$ cat src/rtl/alu_reg_file_pkg.sv
// alu_reg_file_pkg: opcode constants and default widths for alu_reg_file
package alu_reg_file_pkg;
  localparam int DEF_DATA_W    = 8;
  localparam int DEF_REG_COUNT = 8;
  localparam int DEF_ADDR_W    = 3;
  localparam logic [2:0] OP_FWD = 3'd0;
  localparam logic [2:0] OP_ADD = 3'd1;
  localparam logic [2:0] OP_AND = 3'd2;
  localparam logic [2:0] OP_OR  = 3'd3;
  localparam logic [2:0] OP_MUL = 3'd4;
  localparam logic [2:0] OP_SHL = 3'd5;
  localparam logic [2:0] OP_SRA = 3'd6;
  localparam logic [2:0] OP_ROR = 3'd7;
endpackage

$ cat src/rtl/alu_reg_file_alu_core.sv
// alu_core: combinational ALU; multiplier only built when ALU_MULT_EN is defined
module alu_core
  import alu_reg_file_pkg::*;
#(
  parameter int DATA_W = DEF_DATA_W
) (
  input  logic [DATA_W-1:0] i_op1,
  input  logic [DATA_W-1:0] i_op2,
  input  logic [2:0]        i_sel,
  input  logic              i_dir,
  output logic [DATA_W-1:0] o_result,
  output logic              o_zero
);
  localparam logic [DATA_W-1:0] W_L = DATA_W[DATA_W-1:0];
  logic [DATA_W-1:0] w_mul, w_shl, w_sra, w_amt, w_ror;
`ifdef ALU_MULT_EN
  assign w_mul = i_op1 * i_op2;
`else
  assign w_mul = '0;
`endif
  // full-value shift amounts: anything >= DATA_W drains to zero / sign copies
  assign w_shl = i_dir ? i_op1 >> i_op2 : i_op1 << i_op2;
  assign w_sra = $signed(i_op1) >>> i_op2;
  assign w_amt = i_op2 % W_L;
  assign w_ror = (i_op1 >> w_amt) | (i_op1 << (W_L - w_amt));
  assign o_result = (i_sel == OP_FWD) ? i_op2 :
                    (i_sel == OP_ADD) ? i_op1 + i_op2 :
                    (i_sel == OP_AND) ? i_op1 & i_op2 :
                    (i_sel == OP_OR)  ? i_op1 | i_op2 :
                    (i_sel == OP_MUL) ? w_mul :
                    (i_sel == OP_SHL) ? w_shl :
                    (i_sel == OP_SRA) ? w_sra : w_ror;
  assign o_zero = o_result == '0;
endmodule

$ cat src/rtl/alu_reg_file.sv
// alu_reg_file: register file with operand muxing feeding alu_core; build with ALU_MULT_EN to enable multiply
module alu_reg_file
  import alu_reg_file_pkg::*;
#(
  parameter int DATA_W    = DEF_DATA_W,
  parameter int REG_COUNT = DEF_REG_COUNT,
  parameter int ADDR_W    = DEF_ADDR_W
) (
  input  logic              CLK,
  input  logic              RESET,
  input  logic              WRITEENABLE,
  input  logic [ADDR_W-1:0] INADDRESS,
  input  logic [ADDR_W-1:0] OUT1ADDRESS,
  input  logic [ADDR_W-1:0] OUT2ADDRESS,
  input  logic [DATA_W-1:0] IMMEDIATE,
  input  logic              IMM_SEL,
  input  logic              NEG_SEL,
  input  logic [2:0]        SELECT,
  input  logic              SHIFT_DIRECTION,
  output logic [DATA_W-1:0] REGOUT1,
  output logic [DATA_W-1:0] REGOUT2,
  output logic [DATA_W-1:0] RESULT,
  output logic              ZERO
);
  logic [DATA_W-1:0] r_regs [REG_COUNT];
  logic [DATA_W-1:0] w_op2;
  assign REGOUT1 = r_regs[OUT1ADDRESS];
  assign REGOUT2 = r_regs[OUT2ADDRESS];
  assign w_op2 = IMM_SEL ? IMMEDIATE : NEG_SEL ? -REGOUT2 : REGOUT2;
  alu_core #(.DATA_W(DATA_W)) u_alu (
    .i_op1    (REGOUT1),
    .i_op2    (w_op2),
    .i_sel    (SELECT),
    .i_dir    (SHIFT_DIRECTION),
    .o_result (RESULT),
    .o_zero   (ZERO)
  );
  always_ff @(posedge CLK) begin
    if (RESET) r_regs <= '{default: '0};
    else if (WRITEENABLE) r_regs[INADDRESS] <= RESULT;
  end
endmodule

$ cat config.mk
export PLATFORM = ihp-sg13g2
export DESIGN_NAME = alu_reg_file
export DESIGN_NICKNAME = d
export VERILOG_FILES = /design/src/rtl/alu_reg_file_pkg.sv /design/src/rtl/alu_reg_file_alu_core.sv /design/src/rtl/alu_reg_file.sv
export SDC_FILE = /design/constraint.sdc
export NUM_CORES = 1
export LEC_CHECK = 0
export BUFFER_PORTS_ARGS = -buffer_cell sg13g2_buf_2
export CAP_MARGIN = 25
export CELL_PAD_IN_SITES_DETAIL_PLACEMENT = 0
export CELL_PAD_IN_SITES_GLOBAL_PLACEMENT = 1
export CORE_ASPECT_RATIO = 1.25
export CORE_MARGIN = 20
export CORE_UTILIZATION = 30
export CTS_CLUSTER_DIAMETER = 80
export DETAILED_ROUTE_END_ITERATION = 10
export HOLD_SLACK_MARGIN = 0.12
export PLACE_DENSITY = 0.58
export SETUP_SLACK_MARGIN = 0.3
export SLEW_MARGIN = 25
export SYNTH_ARGS = -nofsm -noshare
export SYNTH_HDL_FRONTEND = slang
export SYNTH_SLANG_ARGS = --single-unit
$ cat constraint.sdc
create_clock -name CLK -period 3.8 [get_ports CLK]
set_input_delay 0.57 -clock CLK [delete_from_list [all_inputs] [get_ports CLK]]
set_output_delay 0.57 -clock CLK [all_outputs]
set_load 0.005 [all_outputs]
== Word-level counts from Yosys, hierarchy flattened ==
Cells that the tools add are included.
W data, S select, Z words.
Storage, ports and cells
  register bits: 64
  input port bits: 26
  output and inout bits: 25
  logic and storage cells: 54
Cells by class
  shift-type cells: 5
  equal/unequal tests: 6
  reductions and logical operators: 3
  bitwise logic cells: 6
  multiplexer cells: 19
  order comparisons: 4
  $add $sub $neg: 3
Operators by type and width (count)
  $mux W8: 15
  $bwmux W64: 1
  $bmux W8 S3: 2
  $demux W8 S3: 1
  $or A8 B8 Y8: 2
  $shl A8 B8 Y8: 2
  $ge A4 B4 Y1 const B: 3
  $not A3 Y4: 3
  $eq A3 B3 Y1 const B: 3
  $add A8 B8 Y8: 1
  $and A8 B8 Y8: 1
  $logic_not A8 Y1: 1
  $neg A8 Y8: 1
  $shr A8 B3 Y8: 1
  $shr A8 B8 Y8: 1
  $sshr A8 B8 Y8: 1
  $eq A3 B2 Y1 const B: 2
  $sub A4 B3 Y5 const A: 1
  $lt A4 B1 Y1 const B: 1
  $eq A3 B1 Y1 const B: 1
  $logic_not A3 Y1: 1
  $logic_and A1 B1 Y1: 1

== Longest topological paths before layout ==
Gate-level depths: netlist of the first run.
  word-level depth: 18
  mapped depth: 20
  mapped depth without buffers: 13

== By module ==
From an unflattened synthesis of the first run, not the netlist that was laid out.
Second synthesis, totals
  cells, all modules: 707
  area total of the unflattened synthesis: 10617.4 um2
By module, submodules not included
  alu_reg_file: instances 1, cells an instance 398, sequential area each 3135.3 um2, area an instance 7186.8 um2
  alu_core: instances 1, cells an instance 309, sequential area each 0.0 um2, area an instance 3430.6 um2

== Least setup slack after synthesis of the first run ==
Ideal clock, no wire load.
  path kind: input port to output port
  start: input OUT2ADDRESS[1]
  end: output ZERO
  data arrival time: 2.936 ns
  data required time: 3.230 ns
  stages on the path: 17
  setup slack: 0.294 ns
  buffers on the path: 5
  cells stage by stage: buf_4 > buf_4 > mux4_1 > mux2_1 > buf_2 > nor3_1 > mux2_1 > nor2_1 > a21oi_1 > or4_1 > buf_8 > a221oi_1 > or4_1 > mux2_1 > a221oi_1 > buf_4 > and4_1
On the way
  word-level cells in the longest chain between the ends: 18
  elaborated cells between the ends (all ways): 26
  those cells by class: 3 x add/sub; 5 x shift; 13 x mux; 4 x bitwise; 1 x reduce/logical
Ends and longest elaborated chain
  start: declaration: line alu_reg_file.sv:14  | input logic [ADDR_W-1:0] OUT2ADDRESS,
  $not A3 Y4 (not written as such) (*): line alu_reg_file.sv:28  | assign REGOUT2 = r_regs[OUT2ADDRESS];
  $bmux W8 S3 (*): line alu_reg_file.sv:28
  $mux W8 (not written as such) (*) (2 in series): line alu_reg_file.sv:28
  via REGOUT2[2]: line alu_reg_file.sv:21  | output logic [DATA_W-1:0] REGOUT2,
  $neg A8 Y8: line alu_reg_file.sv:29  | assign w_op2 = IMM_SEL ? IMMEDIATE : NEG_SEL ? -REGOUT2 : REGOUT2;
  $mux W8 (*) (2 in series): line alu_reg_file.sv:29
  $sub A4 B3 Y5: line alu_reg_file_alu_core.sv:25  | assign w_ror = (i_op1 >> w_amt) | (i_op1 << (W_L - w_amt));
  $shl A8 B8 Y8: line alu_reg_file_alu_core.sv:25
  $or A8 B8 Y8: line alu_reg_file_alu_core.sv:25
  $mux W8: line alu_reg_file_alu_core.sv:32  | (i_sel == OP_SRA) ? w_sra : w_ror;
  $mux W8: line alu_reg_file_alu_core.sv:31  | (i_sel == OP_SHL) ? w_shl :
  $mux W8: line alu_reg_file_alu_core.sv:30  | (i_sel == OP_MUL) ? w_mul :
  $mux W8: line alu_reg_file_alu_core.sv:29  | (i_sel == OP_OR) ? i_op1 | i_op2 :
  $mux W8: line alu_reg_file_alu_core.sv:28  | (i_sel == OP_AND) ? i_op1 & i_op2 :
  $mux W8: line alu_reg_file_alu_core.sv:27  | (i_sel == OP_ADD) ? i_op1 + i_op2 :
  $mux W8 (*): line alu_reg_file_alu_core.sv:26  | assign o_result = (i_sel == OP_FWD) ? i_op2 :
  $logic_not A8 Y1 (*): line alu_reg_file_alu_core.sv:33  | assign o_zero = o_result == '0;
  end: declaration: line alu_reg_file.sv:23  | output logic ZERO
The timed path passes the listed nets; every way through them passes the cells marked *. The select of a mux whose other input is x is not followed.

== Final worst setup path of the first run ==
  start: input OUT2ADDRESS[0]
  end: output ZERO
On the way
  word-level cells in the longest chain between the ends: 18
  elaborated cells between the ends (all ways): 26
  those cells by class: 3 x add/sub; 5 x shift; 13 x mux; 4 x bitwise; 1 x reduce/logical
Ends and longest elaborated chain (line)
  $not A3 Y4 (not written as such) (*): alu_reg_file.sv:28
  $bmux W8 S3 (*): alu_reg_file.sv:28
  $mux W8 (not written as such) (*) (2 in series): alu_reg_file.sv:28
  $neg A8 Y8: alu_reg_file.sv:29
  $mux W8 (*) (2 in series): alu_reg_file.sv:29
  $sub A4 B3 Y5: alu_reg_file_alu_core.sv:25
  $shl A8 B8 Y8: alu_reg_file_alu_core.sv:25
  $or A8 B8 Y8: alu_reg_file_alu_core.sv:25
  $mux W8: alu_reg_file_alu_core.sv:32
  $mux W8: alu_reg_file_alu_core.sv:31
  $mux W8: alu_reg_file_alu_core.sv:30
  $mux W8: alu_reg_file_alu_core.sv:29
  $mux W8: alu_reg_file_alu_core.sv:28
  $mux W8: alu_reg_file_alu_core.sv:27
  $mux W8 (*): alu_reg_file_alu_core.sv:26
  $logic_not A8 Y1 (*): alu_reg_file_alu_core.sv:33
Mark *: on every way between the ends. The rest lies on a longest branch, timed or not. The select of a mux whose other input is x is not followed.

==> results of run 1 <==
## cell usage after synthesis, types with 3 or more instances
| library cell | count |
|---|---|
| mux2_1 | 53 |
| nand3_1 | 17 |
| or2_1 | 9 |
| o21ai_1 | 48 |
| buf_1 | 43 |
| buf_2 | 18 |
| and3_1 | 4 |
| nand4_1 | 19 |
| nor2b_1 | 10 |
| nand2_1 | 91 |
| a221oi_1 | 14 |
| nor2_1 | 90 |
| and2_1 | 16 |
| a21oi_1 | 64 |
| inv_1 | 22 |
| or3_1 | 4 |
| buf_8 | 3 |
| nor4_1 | 4 |
| or4_1 | 6 |
| a22oi_1 | 16 |
| and4_1 | 5 |
| nand3b_1 | 4 |
| buf_4 | 14 |
| mux4_1 | 35 |
| nor3_1 | 42 |
| dfrbpq_1 | 64 |
| nand2b_1 | 20 |
| a21o_1 | 16 |
## worst max path at each step
stage,start,end
2_1_floorplan,OUT2ADDRESS[2],ZERO
3_3_place_gp,OUT2ADDRESS[0],ZERO
3_5_place_dp,OUT2ADDRESS[0],ZERO
4_1_cts,OUT2ADDRESS[0],ZERO
5_1_grt,OUT2ADDRESS[2],ZERO
6_report,OUT2ADDRESS[0],ZERO
## power by group through the flow
stage               sequential [mW]  clock, mW  combinational (mW)
floorplan                     0.942          0               0.243
global placement              0.945          0               0.343
detailed placement            0.945          0               0.340
CTS                           0.937      0.891               0.362
global route                  0.938      0.920               0.406
finish                        0.937      0.880               0.375
## what timing repair did
item | 4_1_cts | 5_1_grt
setup buffers | 17 | 19
endpoints found under the setup margin | 9 | 6
gates resized for setup | 54 | 26
pin swaps | 18 | 35
## metal layers
| layer | wire length [µm] | track usage | vias to the layer above |
|---|---|---|---|
| Metal1 | - | - | 3151 |
| Metal2 | 17800 | 0.215 | 3014 |
| Metal5 | 0 | 0 | - |
| Metal3 | 13500 | 0.118 | 179 |
| Metal4 | 1370 | 0.00188 | 0 |
## cell families (layout without fill, tap and decap cells)
group | count (synthesis) | count (layout) | share of synthesized area
AOI/OAI and AO/OA | 159 | 159 | 0.147
xor gates and xnor gates | 2 | 2 | 0.00265
buffers and inverters | 102 | 245 | 0.0840
DFF | 64 | 64 | 0.286
muxes | 88 | 88 | 0.209
other | 1 | 64 | 0.000662
and+or+nand+nor | 344 | 344 | 0.271
## layout make-up
type | instances | area, µm²
fill | 2386 | 22000
multi-input combinational | 593 | 7050
sequential | 64 | 3140
timing repair buffer | 205 | 1940
clock buffer | 17 | 749
tie | 64 | 464
inverter | 23 | 132
## worst max-delay path, stage by stage
cell,delay (ns)
buf_16,0.06
mux4_1,0.29
mux2_2,0.22
or4_1,0.25
a221oi_1,0.20
or4_1,0.17
buf_4,0.12
or3_1,0.12
a21o_1,0.11
and4_2,0.23
nand4_1,0.13
a21o_1,0.15
nand3_1,0.06
and4_1,0.17
buf_2,0.09
## stage by stage
| stage | power (mW) | worst slack [ns] | cells | util | instance area (µm²) |
|---|---|---|---|---|---|
| detailed placement | 1.29 | -0.0771 | 913 | 0.339 | 12000 |
| global placement | 1.29 | -0.0869 | 913 | 0.339 | 12000 |
| global route | 2.26 | 0.167 | 966 | 0.380 | 13500 |
| CTS | 2.19 | 0.274 | 947 | 0.373 | 13200 |
| floorplan | 1.19 | 0.307 | 823 | - | 11400 |
| finish | 2.19 | 0.287 | 966 | 0.380 | 13500 |
==> impl_metrics.toml, run 1 <==
[routing]
viasPerCell = 6.57
firstDrtPassIters = 4
ant_nets = 0
drt_wl_total_mm = 32.7
drt_iter0_drc = 417
post_drt_wl_per_cell_um = 33.9
vias = 6344
drc = 0

[grt]
grt_usage = 0.0812
grt_start_max_net_pins = 17
antenna_found_initial = 0
grt-ovfl-total = 0
grt_pass1_wl_mm = 48.2
grt_pass1_vias = 6349

[pwr]
ir_worst_vdd_mv = 2.94
swShare = 0.208
pwr-share-clk = 0.401
p_switching_mw = 0.457
powerDensity_mw_per_mm2 = 163
p_comb_frac = 0.171
p_leak_nw = 1420
power_frac_seq = 0.428
intPower_mw = 1.73

[setup_path]
regToRegSetupSlack_ns = 1.06
crit_fanout = 6
start_kind = "primary input"
r2r_start = "r_regs[57]"
r2r_cells = 17
path_class = "primary input to primary output"
arrival_ns = 2.94
cp_data_required_time_ns = 3.23
critPathCaptureType = "primary output"
r2r-end = "r_regs[52]"

[hold_path]
hold-path-cell-count = 2
worst_hold_path.endpoint = "r_regs[62]"
worstHoldStart = "r_regs[62]"
hp-class = "flip-flop to flip-flop"

[sta]
tightest_slew_ns = 0.507
fmax_mhz = 285
fin_tns_setup_ns = 0
slew_viol_final = 0
clock-skew-final_ns = 0.00427
setup_viol = 0
drv_fanout = 1
rsz0062_at_grt = "true"
holdWs_ns = 0.304
layout_worst_path_cycle_share = 0.925
min_period_ns = 3.51
hold_viol = 0
maxSlewHeadroom = 0.798

[clock_tree]
clk_latency_ns = 0.29
clockBufferDepth = 2
cts_buffers = 17
cts_hold_buf = 0
clock_sinks = 64
cts-root-buf = "buf_8"
cts_tree = "built"
clk_pin_slew_ns = 0.03
htreeDepth = 4

[finish]
regMostFlops = "r_regs"
reg_top3 = "r_regs (64)"
diodes = 0
drive_above_1_share = 0.149
nNetsFinal = 994
final_common_cell = "buf_1"
final_cell_mix = "buf_1 (116), nand2_1 (89), nor2_1 (84)"
areaGrowthSynthToFinish_pct = 22.8
largest_reg_flops = 64

[die]
io_pins = 51
core_mm2 = 0.0354
die_area_mm2 = 0.0536
rows = 55
n_tap_cell = 0
die_y_um = 254
initial_core_util = 0.310
fp.dieW_um = 211

[yosys]
yosysSeqAreaShare = 0.286
yosysWarnings = 1
yosysTopAreaCell = "dfrbpq_1"
yosys.area.top_type_share = 0.286
synthTopCellsByArea = "dfrbpq_1 (29%), mux4_1 (12%), mux2_1 (8.8%)"
synthFlopType = "dfrbpq_1"
synthDistinctLibCells = 36
syn_area_mm2 = 0.0110
syn_area_per_cell_um2 = 14.4
postSynthCellCount = 760
ys_ff_latch = 64

[place]
place.gp.congestion = 0.524
dp_hpwl_mm = 26.1
io_buffer_count = 50

[outcome]
violations = "fanout limit"
outcome = "finished, violations left"

[job]
max_cap_violations = 0
No activity file was read; power rests on OpenSTA's default activity.
==> run 2: changes to the inputs <==
Settings changed: CELL_PAD_IN_SITES_DETAIL_PLACEMENT 0 to unset, CELL_PAD_IN_SITES_GLOBAL_PLACEMENT 1 to unset, PLACE_DENSITY 0.58 to unset, PLACE_DENSITY_LB_ADDON set to 0.08, SYNTH_HIERARCHICAL set to 1.
==> impl_metrics.toml, run 2 <==
[sta]
hold_viol = 0
clock-skew-final_ns = 0.00628
maxSlewHeadroom = 0.608
setup_ws_ns = 0.109
rsz0062_at_grt = "true"
layout_worst_path_cycle_share = 0.971
setup_viol = 0
fin_tns_setup_ns = 0
drv_fanout = 1
holdWs_ns = 0.312
min_period_ns = 3.69
tightest_slew_ns = 0.983
slew_viol_final = 0
fmax_mhz = 271

[yosys]
yosysSeqAreaShare = 0.295
synthFlopType = "dfrbpq_1"
synthTopCellsByArea = "dfrbpq_1 (30%), mux4_1 (14%), nand2_1 (10%)"
synthDistinctLibCells = 39
yosysWarnings = 4
ys_ff_latch = 64
yosys.area.top_type_share = 0.295
synth_most_common_cell = "nand2_1"
syn_area_mm2 = 0.0106
yosys-top-cells-count = "nand2_1 (148), a21oi_1 (76), dfrbpq_1 (64), o21ai_1 (51), buf_1 (48)"
yosysTopAreaCell = "dfrbpq_1"
postSynthCellCount = 707
syn_area_per_cell_um2 = 15.0

[routing]
vias = 5858
viasPerCell = 6.54
ant_nets = 0
post_drt_wl_per_cell_um = 34.3
drc = 0
firstDrtPassIters = 5
drt_iter0_drc = 334
drt_wl_total_mm = 30.7

[die]
die_y_um = 250
rows = 54
fp.dieW_um = 208
initial_core_util = 0.310
io_pins = 51
n_tap_cell = 0
die_area_mm2 = 0.0521
core_mm2 = 0.0343

[setup_path]
crit_fanout = 7
start_kind = "primary input"
cp_data_required_time_ns = 3.23
critPathCaptureType = "primary output"
path_class = "primary input to primary output"
arrival_ns = 3.12
regToRegSetupSlack_ns = 0.78

[clock_tree]
clockBufferDepth = 2
clock_sinks = 64
clk_pin_slew_ns = 0.03
cts_buffers = 17
cts-root-buf = "buf_8"
cts_tree = "built"
clk_latency_ns = 0.30
htreeDepth = 4

[grt]
grt_pass1_wl_mm = 44.8
grt_pass1_vias = 5714
grt_usage = 0.0790
antenna_found_initial = 0
grt_start_max_net_pins = 17
grt-ovfl-total = 0

[outcome]
outcome = "finished, violations left"
violations = "fanout limit"

[job]
max_cap_violations = 0

[finish]
areaGrowthSynthToFinish_pct = 20.9
instances_no_fill = 896
final_common_cell = "nand2_1"
diodes = 0
final_cell_mix = "nand2_1 (147), buf_1 (102), a21oi_1 (71)"
fill_cells = 2248
nNetsFinal = 924
design_area_mm2 = 0.0128
regMostFlops = "r_regs"
largest_reg_flops = 64
fin_util = 0.374
reg_top3 = "r_regs (64)"
drive_above_1_share = 0.141

[pwr]
p_leak_nw = 1390
p_total_mw = 2.10
ir_worst_vdd_mv = 4.91
powerDensity_mw_per_mm2 = 163

[place]
io_buffer_count = 50
dp_cells = 851
dp_slack_ns = -0.0935
dp_hpwl_mm = 23.7
place.gp.congestion = 0.508
placed_area_mm2 = 0.0116

[hold_path]
hp-class = "flip-flop to flip-flop"
## run 2: cell count changes in the layout (fill, tap and decap cells not counted), moves of 6 or more
| cell | previous run | this run |
|---|---|---|
| a21o_1 | 15 | 7 |
| a21oi_1 | 60 | 71 |
| and2_1 | 16 | 10 |
| buf_1 | 116 | 102 |
| buf_8 | 14 | 8 |
| nand2_1 | 89 | 147 |
| nand2b_1 | 20 | 10 |
| nand3_1 | 17 | 9 |
| nand4_1 | 19 | 2 |
| nor2_1 | 84 | 40 |
| nor2b_1 | 10 | 21 |
| nor3_1 | 36 | 5 |
| xor2_1 | 1 | 7 |
## run 2: what timing repair did
item                                    in CTS  in global routing
gates resized for setup                     16                 22
setup buffers                               15                 13
hold buffers                                 0                  0
endpoints found under the setup margin       8                  8
pin swaps                                   15                 15
## run 2: cells by family (layout without fill, tap and decap cells)
family,count (synthesis),in the layout,share of synthesized area
and+or+nand+nor,285,285,0.223
other,1,64,0.000684
AOI/OAI and AO/OA,163,163,0.152
DFF,64,64,0.295
xor gates and xnor gates,11,11,0.0150
buffers and inverters,90,216,0.0791
muxes,93,93,0.235
## run 2: layout make-up
| cell class | count | area (µm²) | area share |
|---|---|---|---|
| inverter | 20 | 125 | 0.00975 |
| clock buffer | 17 | 749 | 0.0584 |
| sequential | 64 | 3140 | 0.244 |
| timing repair buffer | 179 | 1640 | 0.128 |
| tie | 64 | 464 | 0.0362 |
| multi-input combinational | 552 | 6720 | 0.524 |
## run 2: final timing paths
check,endpoint,start,cells after the start
min,r_regs[35],r_regs[35],2
max,ZERO,OUT2ADDRESS[2],18
max reg2reg,r_regs[30],r_regs[9],21
min reg2reg,r_regs[35],r_regs[35],2
## run 2: layer usage
layer	wire, µm	vias up	GRT usage	share of wire
Metal1	-	2899	-	-
Metal2	17200	2761	0.211	0.56
Metal3	11900	196	0.109	0.39
Metal4	1630	2	0.00696	0.053
Metal5	2	-	0	0.000065
## run 2: where the power goes
part           internal (mW)  switching (mW)  total, mW
Clock                  0.629           0.249      0.879
Sequential             0.923         0.00389      0.926
Combinational          0.139           0.154      0.293
## run 2: worst max-delay path, stage by stage
cell	delay, ns
buf_16	0.05
buf_16	0.07
mux4_1	0.23
mux2_1	0.15
nor4_2	0.24
nand2b_2	0.16
xor2_1	0.10
o21ai_1	0.09
or4_1	0.25
buf_8	0.10
or3_1	0.13
a21oi_2	0.06
o21ai_1	0.06
a221oi_1	0.27
nand3_1	0.16
nor4_2	0.16
and4_1	0.16
buf_2	0.08
==> run 3: changes to the inputs <==
Settings changed: ABC_AREA set to 1.
Clock period 3.8 ns to 3.4 ns, I/O delays scaled along.
==> impl_metrics.toml, run 3 <==
[sta]
setup_viol = 0
tightest_slew_ns = 0.492
layout_worst_path_cycle_share = 0.997
holdWs_ns = 0.305
min_period_ns = 3.39
drv_fanout = 1
clock-skew-final_ns = 0.00827
fmax_mhz = 295
slew_viol_final = 0
rsz0062_at_grt = "true"
maxSlewHeadroom = 0.804
hold_viol = 0

[grt]
grt_usage = 0.0772
grt_pass1_vias = 6766
grt-ovfl-total = 0
antenna_found_initial = 0
grt_pass1_wl_mm = 45.7
grt_start_max_net_pins = 17

[die]
rows = 55
n_tap_cell = 0
core_mm2 = 0.0351
die_y_um = 252
die_area_mm2 = 0.0527
initial_core_util = 0.307
io_pins = 51
fp.dieW_um = 209

[setup_path]
crit_fanout = 6
path_common_cell = "buf_1"
regToRegSetupSlack_ns = 0.47
crit_path_top_delay_cell = "nor3_2"
start_kind = "primary input"
max_stage_delay_ns = 0.14
critPathCaptureType = "primary output"
arrival_ns = 2.88
worst-path-buf-inv = 17
critPathTopFamily = "simple AND/OR/NAND/NOR gates"
cp_data_required_time_ns = 2.89
path_class = "primary input to primary output"

[yosys]
syn_area_mm2 = 0.0108
synthDistinctLibCells = 36
yosys-top-cells-count = "nand2_1 (218), a21oi_1 (149), o21ai_1 (125), inv_1 (110)"
synthFlopType = "dfrbpq_1"
yosysTopAreaCell = "dfrbpq_1"
syn_area_per_cell_um2 = 11.3
yosys.area.top_type_share = 0.291
synthTopCellsByArea = "dfrbpq_1 (29%), nand2_1 (15%), a21oi_1 (13%)"
ys_ff_latch = 64
synth_most_common_cell = "nand2_1"
yosysWarnings = 4
yosysSeqAreaShare = 0.291
postSynthCellCount = 955

[finish]
final_cell_mix = "nand2_1 (181), a21oi_1 (145), buf_1 (129)"
final_common_cell = "nand2_1"
design_area_mm2 = 0.0137
nNetsFinal = 1236
largest_reg_flops = 64
areaGrowthSynthToFinish_pct = 27.4
fin_util = 0.390
fill_cells = 2419
reg_top3 = "r_regs (64)"
regMostFlops = "r_regs"
diodes = 0
instances_no_fill = 1208
multi_input_area_mm2 = 0.00637
drive_above_1_share = 0.186
seq_area_mm2 = 0.00314

[outcome]
violations = "fanout limit"
outcome = "finished, violations left"

[clock_tree]
cts-root-buf = "buf_8"
clock_sinks = 64
clockBufferDepth = 2
htreeDepth = 4
clk_pin_slew_ns = 0.03
cts_tree = "built"
clk_latency_ns = 0.30
cts_buffers = 17

[routing]
viasPerCell = 5.70
drt_wl_total_mm = 30.0
drt_iter0_drc = 450
vias = 6887
ant_nets = 0
drc = 0
firstDrtPassIters = 4
post_drt_wl_per_cell_um = 24.9

[hold_path]
hp-class = "flip-flop to flip-flop"

[pwr]
p_leak_nw = 1390
ir_worst_vdd_mv = 4.22
p_total_mw = 2.76
powerDensity_mw_per_mm2 = 201

[place]
io_buffer_count = 50
dp_hpwl_mm = 25.0
place.gp.congestion = 0.507
placed_area_mm2 = 0.0124
dp_cells = 1162

[job]
max_cap_violations = 0
==> run 3: worst reg2reg max path, delay by kind of cell (launching register included) <==
kind                   cells  stage delay (ns)
and+or+nand+nor           20             1.44
buffers and inverters     11             0.86
AOI/OAI and AO/OA          4             0.32
DFF                        1             0.16
==> run 3: area by class of cell <==
| type | count | share of cell area |
|---|---|---|
| clock buffer | 17 | 0.0546 |
| inverter | 118 | 0.0516 |
| multi-input combinational | 711 | 0.464 |
| sequential | 64 | 0.229 |
| tie | 64 | 0.0339 |
| timing repair buffer | 234 | 0.167 |
==> run 3: kinds of logic after synthesis <==
logic type      Yosys count  synth area share
compound gates          300             0.259
xor+xnor                  6           0.00809
buf+inv                 179             0.134
flops                    64             0.291
mux                       2           0.00337
other cells               1          0.000674
simple gates            403             0.303
==> run 3: routing by layer <==
metal,GRT usage,routed length [µm],vias up
Metal1,-,-,3608
Metal3,0.106,11700,160
Metal5,0,0,-
Metal2,0.215,17000,3119
Metal4,0.00215,1360,0
==> run 3: report_power, final <==
part	total, mW	switching (mW)	internal [mW]
clock	0.985	0.281	0.703
sequential	1.06	0.00690	1.05
combinational	0.710	0.433	0.277
==> run 3: timing repair <==
action / 4_1_cts / 5_1_grt
gates cloned: 0 / 0
endpoints found under the setup margin: 31 / 73
hold buffers: 0 / 0
setup buffers: 25 / 4
pin swaps: 24 / 14
gates resized for setup: 52 / 26
==> run 3: per-stage QoR <==
stage | TNS (ns) | setup WS (ns)
CTS | -0.0169 | -0.0169
global route | -1.44 | -0.216
detailed placement | -1.06 | -0.185
floorplan | 0 | 0.474
global placement | -0.359 | -0.132
finish | 0 | 0.0116
==> run 3: path summary, 6_finish.rpt <==
check / from / endpoint / depth (start not counted)
worst min-delay path: r_regs[46] / r_regs[46] / 2
worst max-delay path: OUT2ADDRESS[2] / ZERO / 35
worst max register to register: r_regs[0] / r_regs[27] / 35
worst min register to register: r_regs[46] / r_regs[46] / 2
